--- src/rtl/cpu_pkg.sv ---
// cpu_pkg: ALU operation encoding, RV32I opcodes and funct3-to-op decode helpers.
package cpu_pkg;
  typedef enum logic [3:0] {
    ADD, SUB, SLL, SLT, SLTU, XOR, SRL, SRA, OR, AND, BEQ, BNE, BLT, BGE, BLTU, BGEU
  } operation_t;

  localparam logic [6:0] OP_R = 7'b0110011;
  localparam logic [6:0] OP_I = 7'b0010011;
  localparam logic [6:0] OP_B = 7'b1100011;

  function automatic operation_t alu_op(input logic [2:0] f3, input logic alt);
    case (f3)
      3'd0:    alu_op = alt ? SUB : ADD;
      3'd1:    alu_op = SLL;
      3'd2:    alu_op = SLT;
      3'd3:    alu_op = SLTU;
      3'd4:    alu_op = XOR;
      3'd5:    alu_op = alt ? SRA : SRL;
      3'd6:    alu_op = OR;
      default: alu_op = AND;
    endcase
  endfunction

  // funct3 010/011 have no branch; the decoder flags them separately
  function automatic operation_t br_op(input logic [2:0] f3);
    case (f3)
      3'd0:    br_op = BEQ;
      3'd1:    br_op = BNE;
      3'd4:    br_op = BLT;
      3'd5:    br_op = BGE;
      3'd6:    br_op = BLTU;
      default: br_op = BGEU;
    endcase
  endfunction
endpackage

--- src/rtl/cpu_top_alu.sv ---
// alu: RV32I integer ALU with branch condition flags and a forced-zero error path.
module alu
  import cpu_pkg::*;
#(
  parameter int XLEN = 32
) (
  input  logic [XLEN-1:0] a,
  input  logic [XLEN-1:0] b,
  input  operation_t      op,
  input  logic            err,
  output logic [XLEN-1:0] result,
  output logic            zero_flag,
  output logic            eq_flag,
  output logic            less_flag,
  output logic            err_flag
);
  logic [XLEN-1:0] r;
  logic [4:0]      sh;
  logic            slt, ult;

  assign sh  = b[4:0];
  assign slt = $signed(a) < $signed(b);
  assign ult = a < b;

  always_comb begin
    case (op)
      ADD:     r = a + b;
      SLL:     r = a << sh;
      SLT:     r = {{(XLEN-1){1'b0}}, slt};
      SLTU:    r = {{(XLEN-1){1'b0}}, ult};
      XOR:     r = a ^ b;
      SRL:     r = a >> sh;
      SRA:     r = $unsigned($signed(a) >>> sh);
      OR:      r = a | b;
      AND:     r = a & b;
      default: r = a - b;
    endcase
  end

  assign result    = err ? '0 : r;
  assign zero_flag = result == '0;
  assign err_flag  = err;
  assign eq_flag   = !err && ((op == BEQ && a == b) || (op == BNE && a != b) ||
                              (op == BGE && !slt) || (op == BGEU && !ult));
  assign less_flag = !err && ((op == BLT && slt) || (op == BLTU && ult));
endmodule

--- src/rtl/cpu_top.sv ---
// cpu_top: single-cycle RV32I datapath slice -- decoder, 32x32 register file, ALU,
// with R/I-type results written back on the rising clock edge.
module cpu_top
  import cpu_pkg::*;
#(
  parameter int NUM_REGS = 32,
  parameter int XLEN     = 32
) (
  input  logic            clk,
  input  logic            nrst,
  input  logic [31:0]     instruction,
  output logic [XLEN-1:0] alu_result,
  output logic            zero_flag,
  output logic            eq_flag,
  output logic            less_flag,
  output logic            err_flag,
  output logic            ctrl_err
);
  logic [XLEN-1:0] rf_q [NUM_REGS];
  logic [6:0]      opc, f7;
  logic [2:0]      f3;
  logic [4:0]      rd, rs1, rs2;
  logic [XLEN-1:0] a, b, imm;
  operation_t      op;
  logic            alt, we;

  assign opc = instruction[6:0];
  assign rd  = instruction[11:7];
  assign f3  = instruction[14:12];
  assign rs1 = instruction[19:15];
  assign rs2 = instruction[24:20];
  assign f7  = instruction[31:25];
  assign imm = {{(XLEN-12){instruction[31]}}, instruction[31:20]};
  assign alt = f7 == 7'b0100000;

  always_comb begin
    op       = ADD;
    ctrl_err = 1'b0;
    case (opc)
      OP_R: begin
        op       = alu_op(f3, alt && (f3 == 3'd0 || f3 == 3'd5));
        ctrl_err = !(f7 == 7'd0 || (alt && (f3 == 3'd0 || f3 == 3'd5)));
      end
      OP_I: begin
        op       = alu_op(f3, alt && f3 == 3'd5);
        ctrl_err = (f3 == 3'd1 && f7 != 7'd0) || (f3 == 3'd5 && f7 != 7'd0 && !alt);
      end
      OP_B: begin
        op       = br_op(f3);
        ctrl_err = f3[2:1] == 2'b01;
      end
      default: ctrl_err = 1'b1;
    endcase
  end

  assign a  = rs1 == 5'd0 ? '0 : rf_q[rs1];
  assign b  = opc == OP_I ? imm : (rs2 == 5'd0 ? '0 : rf_q[rs2]);
  assign we = (opc == OP_R || opc == OP_I) && !ctrl_err && rd != 5'd0;

  alu #(.XLEN(XLEN)) u_alu (
    .a        (a),
    .b        (b),
    .op       (op),
    .err      (ctrl_err),
    .result   (alu_result),
    .zero_flag(zero_flag),
    .eq_flag  (eq_flag),
    .less_flag(less_flag),
    .err_flag (err_flag)
  );

  always_ff @(posedge clk or negedge nrst) begin
    if (!nrst) for (int i = 0; i < NUM_REGS; i++) rf_q[i] <= '0;
    else if (we) rf_q[rd] <= alu_result;
  end
endmodule

--- config.mk ---
export PLATFORM = asap7
export DESIGN_NAME = cpu_top
export DESIGN_NICKNAME = d
export VERILOG_FILES = /design/src/rtl/cpu_pkg.sv /design/src/rtl/cpu_top_alu.sv /design/src/rtl/cpu_top.sv
export SDC_FILE = /design/constraint.sdc
export NUM_CORES = 2
export LEC_CHECK = 0
export ABC_AREA = 1
export BUFFER_PORTS_ARGS = -buffer_cell BUFx2_ASAP7_75t_R
export CORE_MARGIN = 1.5
export CORE_UTILIZATION = 60
export CORNER = TC
export CTS_BUF_LIST = BUFx4_ASAP7_75t_R BUFx8_ASAP7_75t_R BUFx16f_ASAP7_75t_R
export CTS_CLUSTER_SIZE = 16
export DETAILED_ROUTE_END_ITERATION = 12
export PLACE_DENSITY = 0.83
export REMOVE_ABC_BUFFERS = 1
export SYNTH_ARGS = -nofsm -noshare
export SYNTH_HDL_FRONTEND = slang
export SYNTH_SLANG_ARGS = --single-unit
--- constraint.sdc ---
# times in ps, capacitances in fF
create_clock -name clk -period 1450 [get_ports clk]
set_input_delay 217.5 -clock clk [delete_from_list [all_inputs] [get_ports clk]]
set_output_delay 217.5 -clock clk [all_outputs]
set_load 1 [all_outputs]
==> impl_metrics.ini <==
[run_status]
status = finished with violations
violations = slew limit

[critical_path]
path_max_fanout = 66
r2r_slack_ps = 723
startpoint_type = input port
r2r_start = rf_q[160]$_DFFE_PN0P_
crit_type = input port to output pin
cp_data_arrival_time_ps = 1140
r2r_end = rf_q[364]$_DFFE_PN0P_
crit_slowest_cell = NOR2x1
end_kind = output pin
cp_common_cell = NOR2x1
crit_required_ps = 1233
cpPeakStageDelay_ps = 105
rr_worst_depth = 22

[hold_path]
hold_depth = 2
whs_endpoint = rf_q[271]$_DFFE_PN0P_
hp-start = rf_q[271]$_DFFE_PN0P_
hold_path_class = flop to flop

[clock_tree]
cts_tree = done
cts_buffers = 72
clkSlewWorstSetupHoldPaths_ps = 13
cts.path.max_buffers = 3
cts_hold_buf = 0
post_cts_resized = 0
cts.root.buffer_cell = BUFx16f
ctsHtreeMaxLevel = 3
insertion_delay_ps = 100
cts.sinks = 992
cts_setup_buffers = 0

[pwr]
worst_ir_drop_vdd_v = 0.00134
power_mw = 2.17
leakagePower_nw = 924
power_density_mw_per_mm2 = 1740

[route]
wl_m2_um = 9540
wl_m4_um = 7520
wl_m3_um = 17700
drc = 0
via_per_inst = 8.92
ant_nets = 0
top_layer_used = M7
routed_wl_um = 36800
drt_iter0_markers = 2310
routedWlPerCell_um = 3.44
vias = 95400
dr.pass1.iters = 5

[yosys]
yosysSeqAreaShare = 0.309
synth_compound_area_frac = 0.353
synthSimpleGateAreaFrac = 0.240
synth_top_flop_cell = DFFASRHQNx1
synth_cells = 9797
synth.top_cell.area_share = 0.309
syn_avg_cell_area_um2 = 0.124
yosys.cell_count.top_type = NOR2x1
yosys_register_bits = 992
yosys.area_share.adder = 0.000766
yosys.area_share.xor_xnor = 0.00923
synth_comb_area_leader = compound AO/OA/AOI/OAI gates
ys_warn_count = 1
synth.distinct_cells = 49
synth.top_cells.by_count = NOR2x1, AO21x1, OAI21x1
async_flop_share = 1.00
yosys.area.top_type = DFFASRHQNx1
synth_area_leaders = DFFASRHQNx1, NOR2x1, OAI21x1
netlist_area_mm2 = 0.00122

[cells_and_area]
final_nets = 10300
drive_gt1_frac = 0.106
diodes = 0
largest_register_ffs = 992
reg_top3 = rf_q x992
top_register = rf_q
syn_to_final_growth_pct = 2.73
fillers = 9986
final_util = 0.620

[placed_design]
hpwl_um = 23300
gp_congestion = 0.704
port_buffers = 70

[timing]
setup_viol = 0
relSlewSlack = -0.139
finalCritPeriodShare = 0.936
period_needed_ps = 1358
fmax_mhz = 736
hold_viol = 0
final_max_slew_viol_count = 30
finClkSkew_ps = 13.4
hold_ws_ps = 77.0
tightest_slew_ps = 365
rsz0062_at_grt = no

[floorplan]
die_area_mm2 = 0.00231
core_area_mm2 = 0.00202
initial_core_util = 0.604
fp.dieW_um = 48.1
fp.dieH_um = 48.1
io_pins = 71
row_count = 166

[job]
maxCapViolations = 0

[grt]
grt_pass1_wl_um = 52600
overflow = 0
grt_pass1_vias = 83300
grt_max_degree = 177
grtUsageTotal = 0.186
[layout make-up]
cell class	instances	area, um2	share of cell area
clock buffer	74	23.4	0.0187
clock inverter	10	3.00	0.00240
inverter	740	33.7	0.0269
multi-input combinational	7252	735	0.587
sequential	992	376	0.300
tap	416	12.1	0.00969
tie	992	43.4	0.0347
timing repair buffer	223	25.3	0.0202
[worst max-delay path by stage]
stage,from,end,slack (ps),depth (start not counted)
after global placement,instruction[20],zero_flag,119,28
after CTS,instruction[20],zero_flag,122,28
after detailed placement,instruction[20],zero_flag,118,28
final,instruction[20],zero_flag,92,29
after global routing,instruction[21],zero_flag,79,26
after floorplan,instruction[21],zero_flag,-509,21
[power by group]
group / switching (mW) / internal (mW) / total [mW]
registers: 0.0249 / 0.736 / 0.761
logic: 0.497 / 0.240 / 0.737
clock network: 0.321 / 0.353 / 0.674
total: 0.843 / 1.33 / 2.17
[placed cells by master, fill, tap and decap left out, types with 8 or more instances in the layout]
master       instances
BUFx6f              57
AND2x4              18
NAND2x2             15
BUFx10              15
XNOR2x2             16
AOI221x1            10
INVx2               11
AO21x2              29
NAND3x1             64
NOR3x1              37
OR2x2               30
AOI22x1              8
BUFx16f             72
AND4x1               8
BUFx3               80
INVx1              718
TIEHIx1            992
NAND2x1            686
AO21x1            1347
OAI22x1             17
AND3x1              50
XOR2x2              53
DFFASRHQNx1        992
OA21x2             146
OAI21x1           1147
BUFx2               60
AOI211x1           168
NOR2x1            1820
OR3x1               54
AND2x2             437
AOI21x1           1056
[layer usage]
layer  up-vias  global-route usage
M7           -             0.00252
M6          13            0.000530
M5          52              0.0586
M4        1137              0.0712
M3       10500               0.378
M2       51400               0.402
M1       32200                   -
[metrics by stage]
stage	std cells	setup slack (ps)	TNS, ps	instance area (um2)
6_report	10700	92.1	0	1250
5_1_grt	10700	79.2	0	1250
4_1_cts	10700	122	0	1250
3_5_place_dp	10600	118	0	1220
3_3_place_gp	10600	119	0	1220
2_1_floorplan	9976	-509	-229898	1190
[logic make-up (layout without fill, tap and decap cells)]
logic type | count (synthesis) | count (layout)
AOI/OAI and AO/OA | 3944 | 3944
and+or+nand+nor | 3232 | 3232
buffers and inverters | 1552 | 1047
DFF | 992 | 992
xor gates and xnor gates | 70 | 70
adders and majority gates | 6 | 6
other | 1 | 992
[worst max-delay path: cells and delay by family]
family,cells,cell delay (ps)
buffers and inverters,7,267
AOI/OAI and AO/OA,9,175
and+or+nand+nor,13,368
(Power assumes the default switching activity.)
